<file path="src/rtl/music_pkg.sv">
// Shared note-code layout, letter codes and the octave-0 half-period table.
// BASE values are derived from the clock frequency at elaboration time.
package music_pkg;

    localparam int NOTE_W    = 9;
    localparam int SHARP_BIT = 8;
    localparam int LET_HI    = 7;
    localparam int LET_LO    = 4;
    localparam int OCT_HI    = 3;
    localparam int OCT_LO    = 0;
    localparam int OCT_MAX   = 8;
    localparam int BASE_W    = 21;

    localparam logic [NOTE_W-1:0] REST_CODE = 9'h111;

    localparam logic [3:0] LET_G = 4'h0;
    localparam logic [3:0] LET_A = 4'hA;
    localparam logic [3:0] LET_B = 4'hB;
    localparam logic [3:0] LET_C = 4'hC;
    localparam logic [3:0] LET_D = 4'hD;
    localparam logic [3:0] LET_E = 4'hE;
    localparam logic [3:0] LET_F = 4'hF;

    localparam logic [3:0] SEMI_C = 4'd0;
    localparam logic [3:0] SEMI_D = 4'd2;
    localparam logic [3:0] SEMI_E = 4'd4;
    localparam logic [3:0] SEMI_F = 4'd5;
    localparam logic [3:0] SEMI_G = 4'd7;
    localparam logic [3:0] SEMI_A = 4'd9;
    localparam logic [3:0] SEMI_B = 4'd11;

    // Octave-0 pitches in micro-hertz, rounded half-period in clocks.
    function automatic logic [BASE_W-1:0] base_half(
        input longint clk_hz,
        input int     semi
    );
        longint f;
        case (semi)
            0:       f = 64'd16351598;
            1:       f = 64'd17323914;
            2:       f = 64'd18354048;
            3:       f = 64'd19445436;
            4:       f = 64'd20601722;
            5:       f = 64'd21826764;
            6:       f = 64'd23124651;
            7:       f = 64'd24499715;
            8:       f = 64'd25956544;
            9:       f = 64'd27500000;
            10:      f = 64'd29135235;
            default: f = 64'd30867706;
        endcase
        return BASE_W'((clk_hz * 64'd1000000 + f) / (2 * f));
    endfunction

endpackage

</file>
<file path="src/rtl/note_decoder.sv">
// Combinational note-code decode to rest flag and half-period in clocks.
// Sharps past B wrap to C of the next octave; H never decodes to zero.
module note_decoder
    import music_pkg::*;
#(
    parameter int unsigned CLK_HZ = 50_000_000
) (
    input  logic [NOTE_W-1:0] code,
    output logic              rest,
    output logic [BASE_W-1:0] half
);

    localparam logic [BASE_W-1:0] BASE [12] = '{
        base_half(CLK_HZ, 0),  base_half(CLK_HZ, 1),
        base_half(CLK_HZ, 2),  base_half(CLK_HZ, 3),
        base_half(CLK_HZ, 4),  base_half(CLK_HZ, 5),
        base_half(CLK_HZ, 6),  base_half(CLK_HZ, 7),
        base_half(CLK_HZ, 8),  base_half(CLK_HZ, 9),
        base_half(CLK_HZ, 10), base_half(CLK_HZ, 11)
    };

    logic [3:0]        letter;
    logic [4:0]        oct;
    logic [3:0]        semi;
    logic              bad;
    logic [BASE_W-1:0] shifted;

    always_comb begin
        letter  = code[LET_HI:LET_LO];
        oct     = {1'b0, code[OCT_HI:OCT_LO]};
        semi    = 4'd0;
        bad     = 1'b0;
        shifted = '0;
        case (letter)
            LET_C:   semi = SEMI_C;
            LET_D:   semi = SEMI_D;
            LET_E:   semi = SEMI_E;
            LET_F:   semi = SEMI_F;
            LET_G:   semi = SEMI_G;
            LET_A:   semi = SEMI_A;
            LET_B:   semi = SEMI_B;
            default: bad  = 1'b1;
        endcase
        semi = semi + {3'b000, code[SHARP_BIT]};
        if (semi == 4'd12) begin
            semi = 4'd0;
            oct  = oct + 5'd1;
        end
        rest    = bad || (oct > 5'(OCT_MAX));
        shifted = BASE[semi] >> oct;
        if (rest || shifted == '0) begin
            half = BASE_W'(1);
        end else begin
            half = shifted;
        end
    end

endmodule

</file>
<file path="src/rtl/eight_bit_music.sv">
// Square-wave tone generator: latches a note code on each load strobe.
// Define NOTE_GAP_EN to insert GAP_CYCLES of silence after every load.
module eight_bit_music
    import music_pkg::*;
#(
`ifdef NOTE_GAP_EN
    parameter int unsigned GAP_CYCLES = 500_000,
`endif
    parameter int unsigned CLK_HZ = 50_000_000
) (
    input  logic              i_clk,
    input  logic              i_rst_n,
    input  logic              i_NextNote,
    input  logic [NOTE_W-1:0] i_Note,
    output logic              o_Frequency
);

    logic [NOTE_W-1:0] note;
    logic [BASE_W-1:0] cnt;
    logic [BASE_W-1:0] half;
    logic              rest;
    logic              hold;

    note_decoder #(
        .CLK_HZ(CLK_HZ)
    ) u_dec (
        .code(note),
        .rest(rest),
        .half(half)
    );

`ifdef NOTE_GAP_EN
    localparam int GAP_W = $clog2(GAP_CYCLES + 1);

    logic [GAP_W-1:0] gap;

    always_ff @(posedge i_clk or negedge i_rst_n) begin
        if (!i_rst_n) begin
            gap <= '0;
        end else if (i_NextNote) begin
            gap <= GAP_W'(GAP_CYCLES);
        end else if (gap != '0) begin
            gap <= gap - 1'b1;
        end
    end

    assign hold = (gap != '0);
`else
    assign hold = 1'b0;
`endif

    always_ff @(posedge i_clk or negedge i_rst_n) begin
        if (!i_rst_n) begin
            note        <= REST_CODE;
            cnt         <= '0;
            o_Frequency <= 1'b0;
        end else if (i_NextNote) begin
            note        <= i_Note;
            cnt         <= '0;
            o_Frequency <= 1'b0;
        end else if (rest || hold) begin
            cnt         <= '0;
            o_Frequency <= 1'b0;
        end else if (cnt >= half - 1'b1) begin
            cnt         <= '0;
            o_Frequency <= ~o_Frequency;
        end else begin
            cnt         <= cnt + 1'b1;
        end
    end

endmodule

</file>
<file path="config.mk">
export PLATFORM = ihp-sg13g2
export DESIGN_NAME = eight_bit_music
export DESIGN_NICKNAME = d
export VERILOG_FILES = /design/src/rtl/music_pkg.sv /design/src/rtl/note_decoder.sv /design/src/rtl/eight_bit_music.sv
export SDC_FILE = /design/constraint.sdc
export NUM_CORES = 1
export LEC_CHECK = 0
export ABC_AREA = 0
export BUFFER_PORTS_ARGS = -buffer_cell sg13g2_buf_1
export CAP_MARGIN = 10
export CORE_AREA = 17 17 127 157
export CTS_CLUSTER_SIZE = 8
export DETAILED_ROUTE_END_ITERATION = 8
export DIE_AREA = 0 0 144 174
export GPL_ROUTABILITY_DRIVEN = 0
export GPL_TIMING_DRIVEN = 1
export PLACE_DENSITY = 0.76
export SLEW_MARGIN = 0
export SYNTH_ARGS = -nofsm -noshare
export SYNTH_HDL_FRONTEND = slang
export SYNTH_HIERARCHICAL = 1
export SYNTH_SLANG_ARGS = --single-unit
</file>
<file path="constraint.sdc">
create_clock -name i_clk -period 4.3 [get_ports i_clk]
set_input_delay 1.075 -clock i_clk [delete_from_list [all_inputs] [get_ports i_clk]]
set_output_delay 1.075 -clock i_clk [all_outputs]
set_load 0.05 [all_outputs]
</file>
Yosys cells after proc, flatten, opt, wreduce, memory -nomap -nowiden
Memories as Yosys holds them, arrays and structs flattened.
Cells that the tools add are included.
Storage, ports and cells
  register bits after elaboration: 31
  ROM bits: 336
  output and inout port bits: 1
  word-level logic and storage cells: 40
  memories kept: 1
Memory list
  (name not given): depth 16, bits a word 21, read ports 1, clocked after Yosys merged registers in 0, wr ports 0, RTL line note_decoder.sv:50  | shifted = BASE[semi] >> oct;
Operators by class
  $add $sub $neg: 4
  order comparisons: 3
  eq/ne operators: 7
  shift-type cells: 1
  muxes and demuxes: 13
  bitwise logic cells: 2
  reductions and logical operators: 6
Operators by type and width (number)
  two-way mux 21 bit: 6
  equality test 4 bit (second input constant): 7
  case mux 4 bit (6 select lines): 1
  adder 21 x 1 -> 21 bit (second input constant): 1
  >= comparator 21 bit: 1
  logical NOT 21 bit: 1
  >> shifter 21 x 5 -> 21 bit: 1
  subtractor 21 x 1 -> 21 bit (second input constant): 1
  OR reduction 7 bit: 1
  adder 4 x 1 -> 5 bit (second input constant): 1
  >= comparator 5 bit (second input constant): 1
  greater-than comparator 5 x 4 -> 1 bit (second input constant): 1
  two-way mux 5 bit: 1
  NOT 4 -> 5 bit: 1
  adder 4 x 1 -> 4 bit: 1
  logical NOT 4 bit: 1
  two-way mux 1 bit: 4
  two-way mux 4 bit: 1
  nonzero test 3 bit: 1
  logical OR 1 bit: 2
  NOT 1 bit: 1

Longest topological paths before layout
Gate-level depths: netlist of the first run.
  word-level depth: 18
  depth in mapped cells: 23
  gate-level depth less buffers: 16

Cells and area by module
Netlist of the first run, hierarchy kept.
Modules (own cells, without submodules)
  eight_bit_music: instances 1, cells an instance 304, area an instance 4370.5 µm², seq. area each 1518.7 µm²
  note_decoder: instances 1, cells an instance 386, area an instance 3912.8 µm², seq. area each 0.0 µm²

Worst setup path after synthesis of the first run
No wires, ideal clock.
  path kind: reg2reg
  start point: register note[4]
  end point: register cnt[10]
  setup time: 131 ps
  arrival time: 2978 ps
  slack: 1191 ps
  stages on the path, launching flop included: 23
  cells stage by stage: dfrbpq_1 -> inv_1 -> buf_8 -> and2_1 -> buf_8 -> and3_1 -> buf_8 -> nand2_1 -> xor2_1 -> buf_4 -> mux4_1 -> nand2b_1 -> nand3_1 -> or4_1 -> nor4_2 -> nand4_1 -> nor2_1 -> mux2_1 -> a221oi_1 -> a221oi_1 -> buf_2 -> buf_8 -> nor3_1
On the way
  cells in the longest elaborated chain, start to end: 18
Ends and longest elaborated chain
  from (decl): RTL line eight_bit_music.sv:18  | logic [NOTE_W-1:0] note;
  from (signal assigned): RTL line eight_bit_music.sv:58  | note <= i_Note;
  equality test 4 bit / logical NOT 4 bit (equally long branches): RTL line note_decoder.sv:34  | case (letter)
  case mux 4 bit (6 select lines): RTL line note_decoder.sv:34
  adder 4 x 1 -> 4 bit: RTL line note_decoder.sv:44  | semi = semi + {3'b000, code[SHARP_BIT]};
  equality test 4 bit: RTL line note_decoder.sv:45  | if (semi == 4'd12) begin
  two-way mux 4 bit: RTL line note_decoder.sv:45
  NOT 4 -> 5 bit (implied by the code): RTL line note_decoder.sv:50
  memory (16 x 21 bit)
  two-way mux 21 bit (implied by the code) (2 in a row): RTL line note_decoder.sv:50
  [2 not listed]
  logical OR 1 bit: RTL line note_decoder.sv:51  | if (rest || shifted == '0) begin
  two-way mux 21 bit (*): RTL line note_decoder.sv:51
  named net half[3]: RTL line eight_bit_music.sv:20  | logic [BASE_W-1:0] half;
  subtractor 21 x 1 -> 21 bit (*): RTL line eight_bit_music.sv:64  | end else if (cnt >= half - 1'b1) begin
  >= comparator 21 bit (*): RTL line eight_bit_music.sv:64
  two-way mux 21 bit (*): RTL line eight_bit_music.sv:64
  two-way mux 21 bit (*): RTL line eight_bit_music.sv:61  | end else if (rest || hold) begin
  two-way mux 21 bit (*): RTL line eight_bit_music.sv:57  | end else if (i_NextNote) begin
  to (signal assigned): RTL line eight_bit_music.sv:68  | cnt <= cnt + 1'b1;
  to (decl): RTL line eight_bit_music.sv:19  | logic [BASE_W-1:0] cnt;
Mark *: on every way through the listed nets, which the timed path passes. The rest lies on a longest branch. The select of a mux whose other input is x is not followed.
A chain may end at the register's enable or synchronous reset.

Worst setup path in the final report of the first run
  start point: register note[0]
  end point: register cnt[3]
On the way
  cells in the longest elaborated chain, start to end: 11
Ends and longest elaborated chain
  adder 4 x 1 -> 5 bit: RTL line note_decoder.sv:47  | oct = oct + 5'd1;
  two-way mux 5 bit (*): RTL line note_decoder.sv:45
  >> shifter 21 x 5 -> 21 bit / greater-than comparator 5 x 4 -> 1 bit (equally long branches): RTL line note_decoder.sv:50, note_decoder.sv:49
  logical NOT 21 bit / logical OR 1 bit (equally long branches): RTL line note_decoder.sv:51, note_decoder.sv:49
  logical OR 1 bit: RTL line note_decoder.sv:51
  two-way mux 21 bit (*): RTL line note_decoder.sv:51
  named net half[1]: RTL line eight_bit_music.sv:20
  subtractor 21 x 1 -> 21 bit (*): RTL line eight_bit_music.sv:64
  >= comparator 21 bit (*): RTL line eight_bit_music.sv:64
  two-way mux 21 bit (*): RTL line eight_bit_music.sv:64
  two-way mux 21 bit (*): RTL line eight_bit_music.sv:61
  two-way mux 21 bit (*): RTL line eight_bit_music.sv:57
Mark *: on every way through the listed nets, which the timed path passes. The rest lies on a longest branch.

==> results of run 1 <==
==> worst max-delay path, cell delays in order, from the launching register on <==
cell and delay [ns]:
dfrbpq_1 0.18, inv_1 0.13, buf_1 0.19, buf_1 0.17
buf_1 0.17, nand2b_1 0.12, o21ai_1 0.09, a22oi_1 0.14
nand4_1 0.20, mux4_1 0.27, nand2b_1 0.07, o21ai_1 0.19
or3_1 0.25, nor4_2 0.16, buf_2 0.15, nand4_1 0.18
nor2_1 0.17, mux2_1 0.23, a221oi_1 0.17, a221oi_1 0.12
buf_2 0.13, buf_8 0.09, buf_1 0.14, nor3_1 0.12
==> synthesized netlist by cell type <==
cell,n,area [µm²]
o21ai_1,73,662.3
nor2_1,59,428.2
a21oi_1,44,399.2
nand2_1,43,312.1
inv_1,34,185.1
a22oi_1,32,347.2
dfrbpq_1,31,1519
nor3_1,31,281.2
nand2b_1,30,272.2
a221oi_1,28,406.4
nand3_1,28,254.0
nor2b_1,28,254.0
buf_1,25,181.4
a21o_1,24,304.8
xnor2_1,22,319.3
mux2_1,21,381.0
and2_1,19,172.4
buf_2,17,154.2
nand4_1,15,163.3
or2_1,13,117.9
and4_1,9,130.6
buf_8,8,188.7
xor2_1,8,116.1
buf_4,6,87.09
nor4_2,6,130.6
nand3b_1,5,63.50
nor4_1,5,54.43
or3_1,5,63.50
and3_1,4,50.80
nor2_2,4,43.55
inv_2,3,21.77
mux4_1,3,114.3
nor3_2,3,48.99
or4_1,3,43.55
nand2_2,1,10.89
==> flip-flops by register name, indices dropped and copies added (netlist names) <==
name / flops
cnt: 21
note: 9
o_Frequency: 1
==> where the power goes <==
| part | total [mW] | switching (mW) | internal [mW] |
|---|---|---|---|
| clock | 0.147 | 0.0696 | 0.0771 |
| combinational | 0.467 | 0.287 | 0.180 |
| sequential | 0.406 | 0.00735 | 0.399 |
==> kinds of logic after synthesis <==
| logic type | after synthesis | share of synthesized area |
|---|---|---|
| and+or+nand+nor | 311 | 0.3496 |
| AOI/OAI and AO/OA | 201 | 0.2559 |
| buffers and inverters | 93 | 0.09879 |
| DFF | 31 | 0.1833 |
| xor gates and xnor gates | 30 | 0.05257 |
| muxes | 24 | 0.05980 |
==> metal layers <==
layer | global-route usage | share of wire
Metal3 | 0.1245 | 0.37
Metal2 | 0.2868 | 0.50
Metal4 | 0.008802 | 0.13
Metal5 | 0 | 0.0028
==> placed cells by master, fill, tap and decap left out, types with 4 or more instances in the layout <==
cell type	netlist	layout
o21ai_1	73	73
nand2b_1	30	30
a22oi_1	32	32
nor3_1	31	31
nor2_2	4	4
dfrbpq_1	31	31
a221oi_1	28	28
nor4_1	5	5
a21o_1	24	24
nor2_1	59	59
nand2_1	43	43
nor4_2	6	6
nor2b_1	28	28
buf_1	25	77
nand3_1	28	28
and3_1	4	4
or2_1	13	13
buf_2	17	5
nand3b_1	5	5
inv_1	34	35
and4_1	9	9
a21oi_1	44	44
xnor2_1	22	22
mux2_1	21	21
nand4_1	15	15
xor2_1	8	8
or3_1	5	5
buf_4	6	10
and2_1	19	19
==> layout make-up <==
cell class                      count  area (µm²)  share of cell area
Clock buffer                        9       130.6             0.01546
Clock inverter                      1       5.443           0.0006441
Inverter                           37       206.8             0.02447
Multi-Input combinational cell    566        5948              0.7037
Sequential cell                    31        1519              0.1797
Timing Repair Buffer               84       642.3             0.07600
==> how the worst min path moves through the flow <==
stage | from | end | slack [ns] | depth (start not counted)
6_report | note[0]$_DFFE_PN1P_ | note[0]$_DFFE_PN1P_ | 0.31 | 2
3_5_place_dp | note[4]$_DFFE_PN1P_ | note[4]$_DFFE_PN1P_ | 0.30 | 2
2_1_floorplan | note[0]$_DFFE_PN1P_ | note[0]$_DFFE_PN1P_ | 0.28 | 2
4_1_cts | note[4]$_DFFE_PN1P_ | note[4]$_DFFE_PN1P_ | 0.31 | 2
5_1_grt | note[0]$_DFFE_PN1P_ | note[0]$_DFFE_PN1P_ | 0.33 | 2
3_3_place_gp | note[8]$_DFFE_PN1P_ | note[8]$_DFFE_PN1P_ | 0.30 | 2
==> stage by stage <==
step	area [µm²]	util	setup slack, ns
2_1_floorplan	8285	-	1.191
3_3_place_gp	8268	0.5552	0.5153
3_5_place_dp	8275	0.5557	0.1961
4_1_cts	8412	0.5648	0.1603
5_1_grt	8451	0.5675	0.05938
6_report	8451	0.5675	0.3438
==> results.sh, run 1 <==
export IMPL_cts_tree="built"
export IMPL_syn_avg_cell_area_um2=12.01
export IMPL_drive_gt1_frac=0.04533
export IMPL_antenna_left=0
export IMPL_period_minus_slack_ns=3.956
export IMPL_critPathMaxFanout=8
export IMPL_buffer_ports_inserted=12
export IMPL_num_vias=5490
export IMPL_cp_start_kind="flop"
export IMPL_powerDensity_mw_per_mm2=120.7
export IMPL_slew_headroom=0.8222
export IMPL_period_share=0.9200
export IMPL_whs_ns=0.3127
export IMPL_cts_num_sinks=31
export IMPL_cts_resized=0
export IMPL_setup_violations=0
export IMPL_metal4_length_um=2330
export IMPL_syn_area_mm2=0.008285
export IMPL_skew_ns=0.004558
export IMPL_area_delta_synth_final_pct=2.015
export IMPL_critPathArrivalTime_ns=4.04
export IMPL_htreeDepth=3
export IMPL_fmax_mhz=252.8
export IMPL_status="completed"
export IMPL_synthesis_nets=702
export IMPL_metal2Wirelength_um=9155
export IMPL_placed_cells=713
export IMPL_vdd_ir_drop_max_mv=1.509
export IMPL_drcViolationCount=0
export IMPL_grt_max_degree=9
export IMPL_drv_slew=0
export IMPL_cp_required_ns=4.39
export IMPL_rr_startpoint="note[0]$_DFFE_PN1P_"
export IMPL_grt_setup_unrepaired="false"
export IMPL_startpoint="note[0]$_DFFE_PN1P_"
export IMPL_die_y_um=174
export IMPL_stdcell_count=728
export IMPL_fp_dieW_um=144
export IMPL_dp_hpwl_um=14880
export IMPL_max_cap_violations=0
export IMPL_critPathKind="reg2reg"
export IMPL_ctsRootBufferMaster="buf_4"
export IMPL_fin_nets=741
export IMPL_dieArea_mm2=0.02506
export IMPL_p_leak_nw=431.5
export IMPL_cp_end_kind="flop"
export IMPL_postCtsSetupBuffers=0
export IMPL_grt_pass1_wl_um=30000
export IMPL_dr_pass1_iters=5
export IMPL_total_power_mw=1.020
export IMPL_grt_overflow=0
export IMPL_ys_seq_area_frac=0.1833
export IMPL_path_clk_slew_ns=0.04
export IMPL_start_util=0.5563
export IMPL_drv_fanout=0
export IMPL_metal3_length_um=6868
export IMPL_setup_tns_ns=0
export IMPL_avgViaCountPerCell=7.541
export IMPL_syn_inst=690
export IMPL_finalHoldViolCount=0
export IMPL_fill_cells=870
export IMPL_yosysWarnings=4
export IMPL_r2r_end="cnt[3]$_DFF_PN0_"
export IMPL_core_area_mm2=0.01489
export IMPL_synth_distinct_cells=35
export IMPL_grt_util_all_layers=0.09928
export IMPL_antenna_found_initial=0
export IMPL_tightest_slew_ns=0.4458
export IMPL_grt_pass1_vias=4862
export IMPL_n_antenna_cell=0
export IMPL_io_pins=13
export IMPL_ctsHoldBuffers=0
export IMPL_r2r_slack_ns=0.34
export IMPL_drt_first_iter_violations=484
export IMPL_r2r_cells=23
export IMPL_num_tap_cells=0
export IMPL_cts_buffer_depth=2
export IMPL_ys_seq_elements=31
export IMPL_drt_wl_total_um=18410
export IMPL_clk_latency_ns=0.22
export IMPL_cts_made_buffers=9
export IMPL_avgRoutedWirePerCell_um=25.28
export IMPL_rows=36
export IMPL_crit_end="cnt[3]$_DFF_PN0_"
export IMPL_min_path_type="reg2reg"
No activity file was read; power rests on OpenSTA's default activity.
==> inputs of run 2 (changes only) <==
- PLACE_DENSITY: 0.76 -> unset
- PLACE_DENSITY_LB_ADDON: unset -> 0.1
==> run 2 against run 1 <==
  * Global-route usage grew 0.067 points
  * Sequential power is essentially flat
  * Setup slack gained 0.014 ns
  * Flip-flop and latch count is the same
  * Fmax grew 0.35%
  * Sequential share of layout area grew 0.23 points
  * Register-to-register slack is essentially flat
  * Clock skew grew 0.0083 ns
  * Core utilization shrank 0.71 points
  * Cell area shrank 1.2%
  * Power shrank 0.54%
  * Combinational power shrank 3%
  * Highest routed layer unchanged
==> results.sh, run 2 (synthesized netlist as in run 1, its figures left out) <==
export IMPL_rows=36
export IMPL_fmax_mhz=253.7
export IMPL_buffer_ports_inserted=12
export IMPL_cpPeakStageDelay_ns=0.30
export IMPL_grt_pass1_wl_um=29960
export IMPL_grt_max_degree=9
export IMPL_drt_first_iter_violations=650
export IMPL_slew_headroom=0.8254
export IMPL_path_clk_slew_ns=0.04
export IMPL_min_path_type="reg2reg"
export IMPL_grt_overflow=0
export IMPL_largest_reg_flops=21
export IMPL_fp_dieW_um=144
export IMPL_grt_pass1_vias=4806
export IMPL_num_vias=5342
export IMPL_cts_buffer_depth=2
export IMPL_fill_cells=905
export IMPL_setup_tns_ns=0
export IMPL_antenna_found_initial=0
export IMPL_grt_setup_unrepaired="false"
export IMPL_status="completed"
export IMPL_tightest_slew_ns=0.4378
export IMPL_drcViolationCount=0
export IMPL_finalHoldViolCount=0
export IMPL_period_share=0.9168
export IMPL_total_power_mw=1.015
export IMPL_avgRoutedWirePerCell_um=26.02
export IMPL_cp_end_kind="flop"
export IMPL_p_leak_nw=430.1
export IMPL_dp_hpwl_um=14810
export IMPL_cts_num_sinks=31
export IMPL_cp_start_kind="flop"
export IMPL_final_cell_mix="o21ai_1 (73), buf_1 (69), nor2_1 (59)"
export IMPL_cts_made_buffers=9
export IMPL_critPathArrivalTime_ns=4.05
export IMPL_io_pins=13
export IMPL_drt_wl_total_um=18660
export IMPL_ctsRootBufferMaster="buf_4"
export IMPL_mostFrequentLayoutCell="o21ai_1"
export IMPL_powerDensity_mw_per_mm2=121.6
export IMPL_drive_gt1_frac=0.04184
export IMPL_period_minus_slack_ns=3.942
export IMPL_core_area_mm2=0.01489
export IMPL_worstPathCellList="inv_1 > and2_1 > and3_1 > buf_1 > nand2_1 > xor2_1 > buf_1 > nor2_1 > a21oi_1 > o21ai_1 > or4_1 > nor4_2 > buf_1 > a221oi_1 > nor4_2 > a21o_1 > a221oi_1 > a221oi_1 > buf_2 > buf_2 > mux2_1"
export IMPL_reg_top3="cnt: 21 flops, note: 9 flops, o_Frequency: 1 flops"
export IMPL_die_y_um=174
export IMPL_max_cap_violations=0
export IMPL_start_util=0.5563
export IMPL_critPathKind="reg2reg"
export IMPL_clk_latency_ns=0.23
export IMPL_r2r_slack_ns=0.36
export IMPL_dr_pass1_iters=5
export IMPL_dieArea_mm2=0.02506
export IMPL_cts_tree="built"
export IMPL_n_antenna_cell=0
export IMPL_area_delta_synth_final_pct=0.7446
export IMPL_setup_violations=0
export IMPL_critPathMaxFanout=8
export IMPL_num_tap_cells=0
export IMPL_fin_nets=730
export IMPL_vdd_ir_drop_max_mv=1.385
export IMPL_top_register="cnt"
export IMPL_drv_fanout=0
export IMPL_avgViaCountPerCell=7.450
export IMPL_drv_slew=0
export IMPL_ctsHoldBuffers=0
export IMPL_cp_required_ns=4.41
export IMPL_grt_util_all_layers=0.09994
export IMPL_placed_area_mm2=0.008201
export IMPL_design_area_mm2=0.008346
export IMPL_cpMaxStageDelayCell="xor2_1"
export IMPL_antenna_left=0
export IMPL_htreeDepth=3
export IMPL_skew_ns=0.01288
[run 2: cell count changes in the layout (fill, tap and decap cells not counted)]
cell | previous run | this run
buf_1 | 77 | 69
buf_2 | 5 | 4
buf_4 | 10 | 9
buf_8 | 1 | 0
[run 2: final timing paths]
kind / startpoint / depth (start not counted) / to
setup / recovery: note[4]$_DFFE_PN1P_ / 21 / o_Frequency$_DFFE_PN0P_
hold / removal: note[8]$_DFFE_PN1P_ / 2 / note[8]$_DFFE_PN1P_
setup reg to reg: note[4]$_DFFE_PN1P_ / 21 / o_Frequency$_DFFE_PN0P_
hold reg to reg: note[8]$_DFFE_PN1P_ / 2 / note[8]$_DFFE_PN1P_
max in group asynchronous: i_rst_n / 3 / cnt[18]$_DFF_PN0_
min in group asynchronous: i_rst_n / 1 / note[7]$_DFFE_PN0P_
[run 2: cell type report]
| cell class | instances | area [µm²] | area share |
|---|---|---|---|
| sequential | 31 | 1519 | 0.1820 |
| multi-input combinational | 566 | 5948 | 0.7126 |
| timing repair buffer | 73 | 537.1 | 0.06435 |
| inverter | 37 | 206.8 | 0.02478 |
| clock inverter | 1 | 5.443 | 0.0006522 |
| clock buffer | 9 | 130.6 | 0.01565 |
[run 2: worst max-delay path: cells and delay by family (launching register included)]
kind | cells | cell delay, ns
xor gates and xnor gates | 1 | 0.30
buffers and inverters | 6 | 1.01
DFF | 1 | 0.18
and+or+nand+nor | 7 | 1.32
AOI/OAI and AO/OA | 6 | 0.86
muxes | 1 | 0.17
[run 2: routing by layer]
metal   track usage  vias to the layer above  wire (µm)
Metal2       0.2916                     2483       9592
Metal5            0                        -         12
Metal4            0                        6       1734
Metal1            -                     2550          -
Metal3       0.1298                      303       7318
[run 2: report_power, final]
part | total (mW) | switching (mW) | internal [mW]
Combinational | 0.453 | 0.284 | 0.169
Clock | 0.157 | 0.0790 | 0.0773
Sequential | 0.405 | 0.00638 | 0.398
Total | 1.01 | 0.369 | 0.645
[run 2: repair_timing]
item / CTS / global route
hold endpoints to repair: 0 / 0
resized for setup: 0 / 0
setup buffers: 0 / 1
setup endpoints to repair: 0 / 19
[run 2: per-stage QoR]
step / hold WS [ns] / utilization / std cells / worst slack, ns
after floorplan: 0.2814 / - / 690 / 1.191
final: 0.3061 / 0.5604 / 717 / 0.3577
after CTS: 0.3072 / 0.5598 / 716 / 0.2363
after global routing: 0.3203 / 0.5604 / 717 / 0.08392
after global placement: 0.2971 / 0.5507 / 706 / 0.4902
after detailed placement: 0.2938 / 0.5507 / 706 / 0.2456
